==> src/rtl/wavetable_pkg.sv <==
// ---------------------------------------------------------------------------
// wavetable_pkg
// Shared definitions for the wavetable LFO reader: default parameter values
// and the lookup sequencer state encoding.
// ---------------------------------------------------------------------------
package wavetable_pkg;

   localparam int DWIDTH_DEF  = 16;   // sample width (unsigned)
   localparam int AWIDTH_DEF  = 9;    // table address width
   localparam int PHASE_W_DEF = 24;   // phase accumulator width
   localparam int FRAC_W_DEF  = 8;    // interpolation fraction width

   // One state per cycle of a lookup; the tick arrives in IDLE (cycle 0).
   // The second address phase overlaps the first capture, so there is no
   // separate ADDR1 state: CAPT0 is that cycle. DONE is the cycle in which
   // the result pulse is visible, keeping the block busy until it ends.
   typedef enum logic [2:0] {
      ST_IDLE  = 3'd0,   // waiting for tick
      ST_ADDR0 = 3'd1,   // cycle 1: address idx at ROM, present idx+1 next
      ST_CAPT0 = 3'd2,   // cycle 2: capture s0 (ADDR1 merged here)
      ST_CAPT1 = 3'd3,   // cycle 3: capture s1
      ST_MUL   = 3'd4,   // cycle 4: register (s1-s0)*frac
      ST_OUT   = 3'd5,   // cycle 5: register s0 + product/2**FRAC_W
      ST_DONE  = 3'd6    // cycle 6: lfo_valid_o high
   } state_t;

endpackage

==> src/rtl/wavetable_reader_lfo_interp.sv <==
// ---------------------------------------------------------------------------
// lfo_interp
// Two-stage linear interpolation datapath between adjacent table samples.
//   clk_i     : clock
//   srst_i    : synchronous active-high reset
//   mul_en_i  : load the product register (MUL cycle)
//   out_en_i  : load the output register (OUT cycle)
//   s0_i/s1_i : adjacent samples, unsigned, held stable by the parent
//   frac_i    : interpolation fraction, unsigned
//   lfo_o     : interpolated value, held between updates
// ---------------------------------------------------------------------------
module lfo_interp
   import wavetable_pkg::*;
#(
   parameter int DWIDTH = DWIDTH_DEF,
   parameter int FRAC_W = FRAC_W_DEF
) (
   input  logic              clk_i,
   input  logic              srst_i,
   input  logic              mul_en_i,
   input  logic              out_en_i,
   input  logic [DWIDTH-1:0] s0_i,
   input  logic [DWIDTH-1:0] s1_i,
   input  logic [FRAC_W-1:0] frac_i,
   output logic [DWIDTH-1:0] lfo_o
);

   localparam int PW = DWIDTH + 1 + FRAC_W;

   logic signed [DWIDTH:0] w_diff;
   logic signed [PW-1:0]   w_prod;
   logic signed [PW-1:0]   r_prod;
   logic [DWIDTH-1:0]      r_lfo;

   // Signed difference and product; |diff*frac| < 2**(DWIDTH+FRAC_W) so PW bits never overflow
   always_comb begin
      w_diff = $signed({1'b0, s1_i}) - $signed({1'b0, s0_i});
      w_prod = PW'(w_diff) * PW'($signed({1'b0, frac_i}));
   end

   // Pipeline registers: product in MUL, sum in OUT (arithmetic shift floors toward -inf)
   always_ff @(posedge clk_i) begin
      if (srst_i) begin
         r_prod <= {PW{1'b0}};
         r_lfo  <= {DWIDTH{1'b0}};
      end else begin
         if (mul_en_i) begin
            r_prod <= w_prod;
         end else begin
            r_prod <= r_prod;
         end
         if (out_en_i) begin
            r_lfo <= s0_i + DWIDTH'(r_prod >>> FRAC_W);
         end else begin
            r_lfo <= r_lfo;
         end
      end
   end

   assign lfo_o = r_lfo;

endmodule

==> src/rtl/wavetable_reader.sv <==
// ---------------------------------------------------------------------------
// wavetable_reader
// Phase-accumulator LFO that reads two adjacent samples from an external
// wavetable ROM (registered address, 1-cycle latency) and linearly
// interpolates between them. One lookup per accepted tick, 6-cycle latency.
//   clk_i        : clock
//   srst_i       : synchronous active-high reset, highest priority
//   tick_i       : sample strobe; ignored (and flagged) while busy
//   phase_inc_i  : phase increment, sampled on an accepted tick only
//   phase_rst_i  : zero the phase accumulator
//   rom_rdaddr_o : registered ROM read address
//   rom_rddata_i : ROM data, one cycle after the address
//   lfo_o        : interpolated output, held between updates
//   lfo_valid_o  : one-cycle pulse when lfo_o updates
//   busy_o       : lookup in progress
//   overrun_o    : sticky, a tick arrived while busy
// ---------------------------------------------------------------------------
module wavetable_reader
   import wavetable_pkg::*;
#(
   parameter int DWIDTH  = DWIDTH_DEF,
   parameter int AWIDTH  = AWIDTH_DEF,
   parameter int PHASE_W = PHASE_W_DEF,
   parameter int FRAC_W  = FRAC_W_DEF
) (
   input  logic               clk_i,
   input  logic               srst_i,
   input  logic               tick_i,
   input  logic [PHASE_W-1:0] phase_inc_i,
   input  logic               phase_rst_i,
   output logic [AWIDTH-1:0]  rom_rdaddr_o,
   input  logic [DWIDTH-1:0]  rom_rddata_i,
   output logic [DWIDTH-1:0]  lfo_o,
   output logic               lfo_valid_o,
   output logic               busy_o,
   output logic               overrun_o
);

   state_t             r_state;
   state_t             w_next_state;
   logic [PHASE_W-1:0] r_phase;
   logic [PHASE_W-1:0] w_lookup_phase;
   logic [AWIDTH-1:0]  r_idx;
   logic [AWIDTH-1:0]  r_rom_addr;
   logic [FRAC_W-1:0]  r_frac;
   logic [DWIDTH-1:0]  r_s0;
   logic [DWIDTH-1:0]  r_s1;
   logic               r_valid;
   logic               r_busy;
   logic               r_overrun;
   logic               w_accept;
   logic               w_load_addr1;
   logic               w_cap0;
   logic               w_cap1;
   logic               w_mul_en;
   logic               w_out_en;
   logic [DWIDTH-1:0]  w_lfo;

   // Phase used by a lookup: a coincident phase sync makes it start from zero
   always_comb begin
      if (phase_rst_i) begin
         w_lookup_phase = {PHASE_W{1'b0}};
      end else begin
         w_lookup_phase = r_phase;
      end
   end

   // State register
   always_ff @(posedge clk_i) begin
      if (srst_i) begin
         r_state <= ST_IDLE;
      end else begin
         r_state <= w_next_state;
      end
   end

   // Next-state logic: only IDLE waits, every other state advances
   always_comb begin
      w_next_state = r_state;
      case (r_state)
         ST_IDLE: begin
            if (tick_i) begin
               w_next_state = ST_ADDR0;
            end else begin
               w_next_state = ST_IDLE;
            end
         end
         ST_ADDR0: w_next_state = ST_CAPT0;
         ST_CAPT0: w_next_state = ST_CAPT1;
         ST_CAPT1: w_next_state = ST_MUL;
         ST_MUL:   w_next_state = ST_OUT;
         ST_OUT:   w_next_state = ST_DONE;
         ST_DONE:  w_next_state = ST_IDLE;
         default:  w_next_state = ST_IDLE;
      endcase
   end

   // Per-state datapath strobes
   always_comb begin
      w_accept     = 1'b0;
      w_load_addr1 = 1'b0;
      w_cap0       = 1'b0;
      w_cap1       = 1'b0;
      w_mul_en     = 1'b0;
      w_out_en     = 1'b0;
      case (r_state)
         ST_IDLE:  w_accept     = tick_i;
         ST_ADDR0: w_load_addr1 = 1'b1;
         ST_CAPT0: w_cap0       = 1'b1;
         ST_CAPT1: w_cap1       = 1'b1;
         ST_MUL:   w_mul_en     = 1'b1;
         ST_OUT:   w_out_en     = 1'b1;
         default:  w_accept     = 1'b0;
      endcase
   end

   // Phase accumulator, ROM address, sample capture and status flags
   always_ff @(posedge clk_i) begin
      if (srst_i) begin
         r_phase    <= {PHASE_W{1'b0}};
         r_idx      <= {AWIDTH{1'b0}};
         r_frac     <= {FRAC_W{1'b0}};
         r_rom_addr <= {AWIDTH{1'b0}};
         r_s0       <= {DWIDTH{1'b0}};
         r_s1       <= {DWIDTH{1'b0}};
         r_valid    <= 1'b0;
         r_busy     <= 1'b0;
         r_overrun  <= 1'b0;
      end else begin
         if (w_accept) begin
            r_idx      <= w_lookup_phase[PHASE_W-1 -: AWIDTH];
            r_frac     <= w_lookup_phase[PHASE_W-AWIDTH-1 -: FRAC_W];
            r_rom_addr <= w_lookup_phase[PHASE_W-1 -: AWIDTH];
            r_phase    <= w_lookup_phase + phase_inc_i;
         end else if (phase_rst_i) begin
            r_phase    <= {PHASE_W{1'b0}};
         end else begin
            r_phase    <= r_phase;
         end
         // idx+1 wraps naturally at AWIDTH bits (last entry pairs with entry 0)
         if (w_load_addr1) begin
            r_rom_addr <= r_idx + AWIDTH'(1'b1);
         end
         if (w_cap0) begin
            r_s0 <= rom_rddata_i;
         end
         if (w_cap1) begin
            r_s1 <= rom_rddata_i;
         end
         if (tick_i && (r_state != ST_IDLE)) begin
            r_overrun <= 1'b1;
         end
         r_valid <= w_out_en;
         r_busy  <= (w_next_state != ST_IDLE);
      end
   end

   lfo_interp #(
      .DWIDTH (DWIDTH),
      .FRAC_W (FRAC_W)
   ) u_interp (
      .clk_i    (clk_i),
      .srst_i   (srst_i),
      .mul_en_i (w_mul_en),
      .out_en_i (w_out_en),
      .s0_i     (r_s0),
      .s1_i     (r_s1),
      .frac_i   (r_frac),
      .lfo_o    (w_lfo)
   );

   assign rom_rdaddr_o = r_rom_addr;
   assign lfo_o        = w_lfo;
   assign lfo_valid_o  = r_valid;
   assign busy_o       = r_busy;
   assign overrun_o    = r_overrun;

endmodule

==> config.mk <==
export PLATFORM = ihp-sg13g2
export DESIGN_NAME = wavetable_reader
export DESIGN_NICKNAME = d
export VERILOG_FILES = /design/src/rtl/wavetable_pkg.sv /design/src/rtl/wavetable_reader_lfo_interp.sv /design/src/rtl/wavetable_reader.sv
export SDC_FILE = /design/constraint.sdc
export NUM_CORES = 1
export LEC_CHECK = 0
export BUFFER_PORTS_ARGS = -buffer_cell sg13g2_buf_1
export CORE_ASPECT_RATIO = 1.5
export CORE_MARGIN = 18
export CORE_UTILIZATION = 38
export DETAILED_ROUTE_END_ITERATION = 12
export PLACE_DENSITY = 0.49
export SYNTH_ARGS = -nofsm -noshare
export SYNTH_HDL_FRONTEND = slang
export SYNTH_SLANG_ARGS = --single-unit
==> constraint.sdc <==
create_clock -name clk_i -period 8.2 [get_ports clk_i]
set_input_delay 1.23 -clock clk_i [delete_from_list [all_inputs] [get_ports clk_i]]
set_output_delay 1.23 -clock clk_i [all_outputs]
set_load 0.01 [all_outputs]
==> impl_metrics.csv, run 1 <==
group,metric,value,unit
logic_synthesis,ys.flop_type,"dfrbpq_1",
route,drt-total-wl,60200,um
route,via_per_inst,6.12,
timing,setup_viol,0,
timing,drv_fanout,1,
finish,drive_gt1_share,2.85,%
finish,syn2layout_area_growth,8.12,%
critical_path,cp.required,8.36,ns
power,comb_power_share,18.8,%
job,max_cap_viol_count,0,
critical_path,cp_slowest_cell,"a221oi_1",
clocking,cts_setup_buffers,0,
finish,utilization,41.4,%
logic_synthesis,yosysUniqueCellTypes,39,
route,drt-wirelength-per-cell,24.8,um
logic_synthesis,ys_warn_count,1,
timing,fin_worst_skew,0.00741,ns
clocking,numCtsBuffers,49,
power,power,2.46,mW
hold_path,min_path_type,"reg -> reg",
timing,period_minus_slack,6.49,ns
route,highest-signal-layer,"Metal5",
global_route,grt_max_degree,17,
floorplanning,taps,0,
floorplanning,core,70500,um2
route,dr_wl_metal3,23700,um
power,ir_drop,2.15,mV
critical_path,worst-path-max-fanout,8,
placement,dp_hpwl,49700,um
route,drt-initial-drc-count,797,
power,p_per_area,84.2,nW/um2
critical_path,startpoint_type,"flip-flop",
hold_path,hold_path_depth,2,
global_route,antenna_found_initial,0,
critical_path,crit_arrival,6.66,ns
global_route,track_usage,8.55,%
global_route,grt_pass1_vias,14400,
floorplanning,die_h,362,um
timing,max_freq,154,MHz
finish,fin_nets,2461,
timing,post-route-period-util,79.2,%
timing,rsz0062_at_grt,"false",
route,drcViolationCount,0,
floorplanning,io-pin-count,72,
placement,portBuffers,71,
status,violations,"max-fanout violations",
power,power_frac_seq,34.4,%
logic_synthesis,syn-cell-area,27000,um2
timing,slew_headroom,72.8,%
power,p_sw_share,24.9,%
logic_synthesis,synthCells,2325,
placement,place_ws,1.73,ns
logic_synthesis,syn_avg_cell_area,11.6,um2
status,status,"finished with violations",
route,metal2_length,34100,um
timing,finalHoldViolCount,0,
floorplanning,die-area,91900,um2
global_route,grt_pass1_wl,93700,um
placement,gp_congestion,0.502,
global_route,grt_remaining_overflow,0,
power,pwr-share-clk,46.8,%
clocking,root_buffer,"buf_16",
floorplanning,fp.dieW,254,um
power,p_sw,0.611,mW
critical_path,r2r_cells,30,
timing,setup_tns,0,ns
logic_synthesis,seq_area_frac_synth,21.8,%
route,first_pass_iters,5,
timing,setup_ws,1.71,ns
floorplanning,fp-row-count,86,
clocking,cts_num_sinks,120,
clocking,cts_resized,0,
timing,worst_pin_slew,0.681,ns
timing,drv_slew,0,
clocking,clk_transition_reported_paths,0.02,ns
clocking,clk_latency,0.29,ns
finish,num-fill-cells,4630,
power,cell_internal_pwr,1.84,mW
route,vias,14800,
clocking,cts_tree,"built",
route,ant_nets,0,
clocking,clock_path_buffers,3,
floorplanning,start_util,38.3,%
clocking,cts_htree_levels,5,
critical_path,end_kind,"flip-flop",
logic_synthesis,synth-seq-cells,120,
critical_path,criticalPathCategory,"reg -> reg",
clocking,hold_buffers,0,
finish,diodes,0,
power,leakage,2680,nW
route,wl_metal4,2390,um
critical_path,slowest_delay,0.47,ns
## metrics by stage
| stage | instances | hold WS [ns] | instance area (um2) |
|---|---|---|---|
| after CTS | 2423 | 0.296 | 29200 |
| after detailed placement | 2366 | 0.285 | 26900 |
| final | 2423 | 0.292 | 29200 |
| after global routing | 2423 | 0.313 | 29200 |
| after global placement | 2366 | 0.280 | 26900 |
| after floorplan | 2444 | 0.287 | 27900 |
## placed cells by master (no fill, tap or decap), types with 58 or more instances in the layout
master | synthesis | routed
o21ai_1 | 182 | 182
inv_1 | 90 | 98
a21o_1 | 64 | 64
tiehi | 1 | 120
a21oi_1 | 197 | 197
nor2_1 | 242 | 242
dfrbpq_1 | 120 | 120
xor2_1 | 66 | 66
xnor2_1 | 210 | 210
buf_1 | 200 | 194
nand2_1 | 346 | 346
nand2b_1 | 63 | 63
and2_1 | 58 | 58
nand3_1 | 69 | 69
## worst max-delay path, delay by kind of cell (launching register included)
kind	cells	cell delay (ns)
flip-flops	1	0.25
AND/OR/NAND/NOR	8	1.45
AO/OA/AOI/OAI	20	4.12
XOR/XNOR	1	0.31
multiplexers	1	0.26
## area by class of cell
cell class                 count  area (um2)  share of cell area [%]
sequential                   120        5880                    20.1
clock inverter                 8        43.5                   0.149
clock buffer                  49        2220                    7.61
timing repair buffer         194        1410                    4.82
tie                          120         871                    2.98
inverter                      92         504                    1.73
multi-input combinational   1840       18300                    62.6
## Yosys cell counts, types with 2 or more instances
cell type	n	area share, %
or2_1	33	1.1
a22oi_1	50	2.0
and3_1	15	0.71
o21ai_1	182	6.1
xnor2_1	210	11
inv_1	90	1.8
inv_2	2	0.054
and2_1	58	1.9
xor2_1	66	3.5
buf_8	11	0.96
nand3b_1	15	0.71
nand2_1	346	9.3
or3_1	9	0.42
a21oi_1	197	6.6
buf_4	15	0.81
nor2_1	242	6.5
buf_1	200	5.4
a21o_1	64	3.0
nand3_1	69	2.3
a21oi_2	8	0.43
buf_2	46	1.5
mux2_1	22	1.5
dfrbpq_1	120	22
nor4_2	3	0.24
a221oi_1	47	2.5
nor3_1	43	1.4
and4_1	3	0.16
nor2b_2	2	0.094
nor2b_1	47	1.6
nor4_1	11	0.44
nand2b_1	63	2.1
or4_1	6	0.32
nand4_1	24	0.97
## registers in the layout, indices dropped and copies added, names as in the netlist, 3 cells and up
name,flops
u_interp.r_prod,16
u_interp.lfo_o,16
r_s0,16
r_idx,9
r_state,3
r_phase,24
r_s1,16
rom_rdaddr_o,9
r_frac,8
## per-layer routing
metal / up-vias / track usage [%]
Metal1: 7813 / -
Metal2: 6696 / 23.1
Metal3: 308 / 12.0
Metal4: 2 / 0.375
Metal5: - / 0
## power groups by stage
| stage | sequential [mW] | combinational [mW] | clock [mW] |
|---|---|---|---|
| after floorplan | 0.840 | 0.385 | 0 |
| after global placement | 0.850 | 0.455 | 0 |
| after detailed placement | 0.850 | 0.460 | 0 |
| after CTS | 0.845 | 0.462 | 1.16 |
| after global routing | 0.848 | 0.520 | 1.19 |
| final | 0.845 | 0.463 | 1.15 |
## logic make-up (layout without fill, tap and decap cells)
group           after synthesis  in the layout  synth area share, %
flops                       120            120                 21.8
other cells                   1            120               0.0269
compound gates              548            548                 20.7
simple gates                994            994                 30.6
buf+inv                     364            343                 10.6
xor+xnor                    276            276                 14.8
mux                          22             22                 1.48
## final timing paths
check | end | from | slack, ns
min | overrun_o$_SDFFE_PP0P_ | overrun_o$_SDFFE_PP0P_ | 0.29
max | u_interp.r_prod[23]$_SDFFE_PP0P_ | r_s1[1]$_SDFFE_PP0P_ | 1.71
min reg2reg | overrun_o$_SDFFE_PP0P_ | overrun_o$_SDFFE_PP0P_ | 0.29
max reg2reg | u_interp.r_prod[23]$_SDFFE_PP0P_ | r_s1[1]$_SDFFE_PP0P_ | 1.71
No activity file was read; power rests on OpenSTA's default activity.
==> inputs of run 2 (changes only) <==
--- a/config.mk
+++ b/config.mk
@@ -5,12 +5,13 @@
 export SDC_FILE = /design/constraint.sdc
 export NUM_CORES = 1
 export LEC_CHECK = 0
+export ABC_AREA = 1
 export BUFFER_PORTS_ARGS = -buffer_cell sg13g2_buf_1
 export CORE_ASPECT_RATIO = 1.5
 export CORE_MARGIN = 18
 export CORE_UTILIZATION = 38
 export DETAILED_ROUTE_END_ITERATION = 12
-export PLACE_DENSITY = 0.49
+export PLACE_DENSITY = 0.5
 export SYNTH_ARGS = -nofsm -noshare
 export SYNTH_HDL_FRONTEND = slang
 export SYNTH_SLANG_ARGS = --single-unit
==> constraint.sdc (replaced) <==
create_clock -name clk_i -period 6.4 [get_ports clk_i]
set_input_delay 0.96 -clock clk_i [delete_from_list [all_inputs] [get_ports clk_i]]
set_output_delay 0.96 -clock clk_i [all_outputs]
set_load 0.01 [all_outputs]
==> run 2 against run 1 <==
  * The flow still finishes with violations (max-fanout violations)
  * Global-route usage fell by 0.44 points
  * Clock power increased by 29%
  * Core utilization up 2.7 points
  * First-iteration DRC count is 31% lower
  * Worst hold slack lost 0.0036 ns
  * Synthesized cell count fell by 14%
  * Critical path type is now in -> reg
  * Largest cell class unchanged
  * Largest power group is now combinational cells
==> impl_metrics.csv, run 2 <==
group,metric,value,unit
status,status,"finished with violations",
status,violations,"max-fanout violations",
critical_path,slowest_delay,0.17,ns
logic_synthesis,seq_area_frac_synth,26.0,%
route,drt-initial-drc-count,547,
timing,drv_fanout,1,
route,via_per_inst,5.50,
global_route,antenna_found_initial,0,
finish,multiInputGateArea,14600,um2
route,metal2_length,28200,um
finish,top_register,"r_phase",
logic_synthesis,synth_top_area_share,26.0,%
route,drt-wirelength-per-cell,21.8,um
power,p_sw,1.65,mW
timing,fin_worst_skew,0.0118,ns
clocking,cts_tree,"built",
global_route,grt_pass1_wl,75000,um
finish,regArea,5880,um2
logic_synthesis,ys.flop_type,"dfrbpq_1",
clocking,hold_buffers,0,
logic_synthesis,ys_warn_count,1,
clocking,root_buffer,"buf_16",
finish,largest_register_ffs,24,
global_route,grt_remaining_overflow,0,
floorplanning,start_util,38.7,%
timing,setup_ws,2.13,ns
logic_synthesis,ys_top_cells_by_count,"nand2_1 (422), inv_1 (216), nor2_1 (198)",
logic_synthesis,synth_area_leaders,"dfrbpq_1 (26%), nand2_1 (14%), xnor2_1 (8.4%), nand3_1 (7.0%), a21oi_1 (6.7%)",
logic_synthesis,syn_avg_cell_area,11.3,um2
route,vias,12200,
critical_path,crit_arrival,4.43,ns
clocking,numCtsBuffers,49,
route,drt-total-wl,48300,um
finish,num-fill-cells,3800,
power,ir_drop,4.15,mV
power,pwr-share-clk,32.1,%
timing,worst_pin_slew,0.489,ns
critical_path,worst-path-max-fanout,8,
timing,period_minus_slack,4.27,ns
timing,drv_slew,0,
critical_path,end_kind,"flip-flop",
global_route,grt_pass1_vias,11900,
clocking,cts_num_sinks,120,
floorplanning,fp.dieW,235,um
power,p_per_area,178,nW/um2
clocking,clk_latency,0.29,ns
timing,max_freq,234,MHz
power,power,4.61,mW
timing,slew_headroom,80.5,%
clocking,cts_resized,0,
route,ant_nets,0,
finish,utilization,44.1,%
critical_path,cp_slowest_cell,"o21ai_1",
logic_synthesis,synth.most_common_cell,"nand2_1",
clocking,clk_transition_reported_paths,0.02,ns
critical_path,criticalPathCategory,"in -> reg",
critical_path,crit_top_cell,"nand2_1",
logic_synthesis,syn-cell-area,22700,um2
timing,rsz0062_at_grt,"false",
timing,finalHoldViolCount,0,
timing,fin_hold_ws,0.289,ns
critical_path,cp.required,6.57,ns
hold_path,min_path_type,"reg -> reg",
floorplanning,fp-row-count,78,
clocking,cts_htree_levels,5,
global_route,grt_max_degree,17,
clocking,cts_setup_buffers,0,
power,leakage,2140,nW
placement,place_ws,1.85,ns
floorplanning,die-area,78900,um2
floorplanning,io-pin-count,72,
power,p_sw_share,35.7,%
route,drcViolationCount,0,
route,wl_metal4,1410,um
global_route,track_usage,8.11,%
placement,gp_congestion,0.501,
placement,dp_hpwl,40400,um
power,comb_power_share,43.6,%
placement,portBuffers,71,
finish,final_cell_mix,"nand2_1 (422), inv_1 (224), nor2_1 (198), nand3_1 (174), a21oi_1 (167)",
route,first_pass_iters,4,
logic_synthesis,yosys.area.top_type,"dfrbpq_1",
timing,setup_tns,0,ns
logic_synthesis,synth-seq-cells,120,
critical_path,startpoint_type,"input port",
finish,fin_nets,2260,
timing,post-route-period-util,66.7,%
floorplanning,taps,0,
logic_synthesis,synthCells,2005,
timing,setup_viol,0,
finish,final_common_cell,"nand2_1",
finish,drive_gt1_share,7.16,%
floorplanning,core,58600,um2
power,power_frac_seq,24.3,%
power,cell_internal_pwr,2.96,mW
finish,diodes,0,
finish,syn2layout_area_growth,14.0,%
route,dr_wl_metal3,18700,um
clocking,clock_path_buffers,3,
job,max_cap_viol_count,0,
logic_synthesis,yosysUniqueCellTypes,34,
floorplanning,die_h,335,um
## run 2: cell types whose count changed in the layout (fill, tap and decap cells not counted), sizes merged, moves of 50 or more
cell   delta
a21o     -54
and2     -50
buf      -54
inv     +132
nand2   +145
nand3   +105
o21ai    -71
xnor2    -79
## run 2: power by group through the flow
| stage | Sequential [mW] | Combinational (mW) | Clock (mW) |
|---|---|---|---|
| 2_1_floorplan | 1.11 | 1.67 | 0 |
| 3_3_place_gp | 1.13 | 2.00 | 0 |
| 3_5_place_dp | 1.13 | 2.02 | 0 |
| 4_1_cts | 1.12 | 2.03 | 1.49 |
| 5_1_grt | 1.12 | 2.26 | 1.53 |
| 6_report | 1.12 | 2.01 | 1.48 |
## run 2: kinds of logic after synthesis
logic type	count (synthesis)	synth area share, %
and+or+nand+nor	1029	37.3
AOI/OAI and AO/OA	321	13.4
buffers and inverters	323	9.77
other	1	0.0320
DFF	120	26.0
xor gates and xnor gates	211	13.5
## run 2: critical path: cells and delay by family
family | cells | cell delay, ns
and+or+nand+nor | 21 | 1.53
buffers and inverters | 4 | 0.31
xor gates and xnor gates | 2 | 0.26
AOI/OAI and AO/OA | 11 | 1.38
## run 2: per-stage QoR
step / area (um2) / std cells
floorplan: 23500 / 2124
global placement: 23600 / 2165
detailed placement: 23600 / 2165
CTS: 25800 / 2222
global route: 25800 / 2222
finish: 25800 / 2222
## run 2: area by class of cell
cell class	count	share of cell area, %
multi-input combinational	1561	56.3
sequential	120	22.8
inverter	224	4.82
clock buffer	49	8.60
clock inverter	8	0.169
tie	120	3.37
timing repair buffer	140	3.93
## run 2: path summary, 6_finish.rpt
kind / to / startpoint / cells past startpoint / slack (ns)
worst max register to register: u_interp.r_prod[22]$_SDFFE_PP0P_ / r_s0[1]$_SDFFE_PP0P_ / 36 / 2.21
worst min-delay path: overrun_o$_SDFFE_PP0P_ / overrun_o$_SDFFE_PP0P_ / 2 / 0.29
worst min register to register: overrun_o$_SDFFE_PP0P_ / overrun_o$_SDFFE_PP0P_ / 2 / 0.29
worst max-delay path: r_phase[23]$_SDFF_PP0_ / phase_rst_i / 38 / 2.13
## run 2: metal layers
| metal | vias up | share of wire [%] | track usage, % |
|---|---|---|---|
| Metal5 | - | 0 | 0 |
| Metal4 | 0 | 2.9 | 0.0489 |
| Metal3 | 187 | 39 | 11.7 |
| Metal2 | 5302 | 58 | 21.6 |
| Metal1 | 6743 | - | - |
==> inputs of run 3 (changes only) <==
--- a/config.mk
+++ b/config.mk
@@ -11,7 +11,7 @@
 export CORE_MARGIN = 18
 export CORE_UTILIZATION = 38
 export DETAILED_ROUTE_END_ITERATION = 12
-export PLACE_DENSITY = 0.5
+export PLACE_DENSITY = 0.52
 export SYNTH_ARGS = -nofsm -noshare
 export SYNTH_HDL_FRONTEND = slang
 export SYNTH_SLANG_ARGS = --single-unit
==> constraint.sdc (replaced) <==
create_clock -name clk_i -period 3.9 [get_ports clk_i]
set_input_delay 0.585 -clock clk_i [delete_from_list [all_inputs] [get_ports clk_i]]
set_output_delay 0.585 -clock clk_i [all_outputs]
set_load 0.01 [all_outputs]
==> run 3 against run 2 <==
  * The flow still finishes with violations (max-fanout violations)
  * Cell count rose by 6.5%
  * Worst hold slack improved by 0.0032 ns
  * Combinational power rose by 94%
  * Sequential power rose by 63%
  * Power rose by 77%
  * Global-route usage rose by 0.28 points
  * Largest power group unchanged
  * Critical path depth rose by 1
  * First-iteration DRC count rose by 31%
==> impl_metrics.csv, run 3 (synthesized netlist as in run 2, its figures left out) <==
group,metric,value,unit
global_route,track_usage,8.39,%
route,metal2_length,29400,um
critical_path,path_delay_family,"simple AND/OR/NAND/NOR gates",
power,comb_power_share,47.8,%
timing,finalHoldViolCount,0,
critical_path,cp_slowest_cell,"dfrbpq_2",
clocking,root_buffer,"buf_16",
floorplanning,io-pin-count,72,
route,vias,12900,
clocking,cts_tree,"built",
global_route,grt_pass1_vias,12300,
timing,fin_hold_ws,0.292,ns
status,violations,"max-fanout violations",
critical_path,cp_num_buf_inv,3,
timing,fin_worst_skew,0.0254,ns
finish,syn2layout_area_growth,20.4,%
timing,post-route-period-util,95.9,%
floorplanning,core,58600,um2
placement,dp_hpwl,41800,um
route,first_pass_iters,5,
floorplanning,taps,0,
timing,setup_ws,0.160,ns
route,via_per_inst,5.46,
critical_path,criticalPathCategory,"reg -> reg",
timing,period_minus_slack,3.74,ns
power,p_sw,2.93,mW
finish,final_common_cell,"nand2_1",
finish,multiInputGateArea,14800,um2
critical_path,path_depth,39,
critical_path,startpoint_type,"flip-flop",
clocking,clk_transition_reported_paths,0.02,ns
finish,regArea,5880,um2
timing,slew_headroom,87.8,%
critical_path,crit_top_cell,"nand2_2",
timing,max_freq,267,MHz
power,pwr-share-clk,29.7,%
finish,num-fill-cells,3778,
global_route,grt_remaining_overflow,0,
route,drcViolationCount,0,
clocking,cts_htree_levels,5,
power,p_per_area,299,nW/um2
hold_path,hold_path_depth,2,
floorplanning,die_h,335,um
power,leakage,2070,nW
route,drt-initial-drc-count,716,
placement,place_ws,-0.0361,ns
floorplanning,die-area,78900,um2
status,status,"finished with violations",
finish,diodes,0,
timing,drv_fanout,1,
hold_path,min_path_type,"reg -> reg",
critical_path,end_kind,"flip-flop",
route,wl_metal4,1690,um
route,ant_nets,0,
timing,worst_pin_slew,0.305,ns
clocking,cts_num_sinks,120,
clocking,clk_latency,0.30,ns
placement,portBuffers,71,
placement,gp_congestion,0.515,
floorplanning,fp.dieW,235,um
global_route,grt_max_degree,17,
clocking,clock_path_buffers,3,
global_route,antenna_found_initial,0,
finish,largest_register_ffs,24,
finish,final_cell_mix,"nand2_1 (394), buf_1 (261), inv_1 (222), nor2_1 (181), nand3_1 (174)",
timing,setup_viol,0,
critical_path,worst-path-max-fanout,5,
clocking,numCtsBuffers,49,
route,drt-wirelength-per-cell,21.2,um
global_route,grt_pass1_wl,77800,um
critical_path,slowest_delay,0.19,ns
critical_path,r2r_cells,39,
finish,top_register,"r_phase",
power,p_sw_share,35.9,%
job,max_cap_viol_count,0,
floorplanning,start_util,38.7,%
floorplanning,fp-row-count,78,
power,cell_internal_pwr,5.23,mW
route,drt-total-wl,50300,um
critical_path,cp.required,4.06,ns
route,dr_wl_metal3,19100,um
finish,fin_nets,2405,
timing,drv_slew,0,
power,ir_drop,17.2,mV
finish,drive_gt1_share,10.2,%
critical_path,crit_arrival,3.90,ns
power,power_frac_seq,22.5,%
timing,rsz0062_at_grt,"true",
-- run 3: cell types whose count changed in the layout (fill, tap and decap cells not counted), sizes merged --
cell / change
buf: +145
-- run 3: power by group through the flow --
stage / combinational, mW / sequential (mW) / clock (mW)
CTS: 3.52 / 1.83 / 2.45
global route: 4.33 / 1.84 / 2.52
global placement: 3.42 / 1.84 / 0
floorplan: 2.74 / 1.82 / 0
detailed placement: 3.45 / 1.84 / 0
finish: 3.90 / 1.83 / 2.43
-- run 3: worst paths after layout --
| path | startpoint | endpoint | slack (ns) |
|---|---|---|---|
| worst max register to register | r_s1[0]$_SDFFE_PP0P_ | u_interp.r_prod[23]$_SDFFE_PP0P_ | 0.16 |
| worst max-delay path | r_s1[0]$_SDFFE_PP0P_ | u_interp.r_prod[23]$_SDFFE_PP0P_ | 0.16 |
| worst min register to register | overrun_o$_SDFFE_PP0P_ | overrun_o$_SDFFE_PP0P_ | 0.29 |
| worst min-delay path | overrun_o$_SDFFE_PP0P_ | overrun_o$_SDFFE_PP0P_ | 0.29 |
-- run 3: routing by layer --
layer	global-route usage, %	vias up	share of wire, %
Metal5	0	-	0.012
Metal4	0.0653	2	3.4
Metal2	22.8	5671	59
Metal1	-	7032	-
Metal3	11.8	224	38
-- run 3: final cells by class --
class	instances	share of cell area (%)
timing repair buffer	285	8.20
sequential	120	21.6
clock inverter	8	0.160
multi-input combinational	1561	54.1
inverter	224	4.58
clock buffer	49	8.15
tie	120	3.19
-- run 3: worst register-to-register path: cells and delay by family, from the launching register on --
family	cells	stage delay (ns)
simple gates	30	2.27
xor+xnor	4	0.68
buf+inv	3	0.31
flops	1	0.19
compound gates	2	0.15
-- run 3: stage by stage --
| stage | instances | utilization [%] | power (mW) | area (um2) | setup TNS (ns) |
|---|---|---|---|---|---|
| after floorplan | 2124 | - | 4.56 | 23500 | 0 |
| after global placement | 2230 | 41.1 | 5.26 | 24100 | 0 |
| after detailed placement | 2230 | 41.1 | 5.30 | 24100 | -0.0592 |
| after CTS | 2295 | 45.1 | 7.80 | 26400 | 0 |
| after global routing | 2367 | 46.5 | 8.70 | 27300 | -1.22 |
| final | 2367 | 46.5 | 8.16 | 27300 | 0 |
-- run 3: timing repair --
action,4_1_cts,5_1_grt
resized for setup,7,62
setup buffers,8,72
hold endpoints to repair,0,0
endpoints found under the setup margin,5,9
pin swaps,6,100
hold buffers,0,0
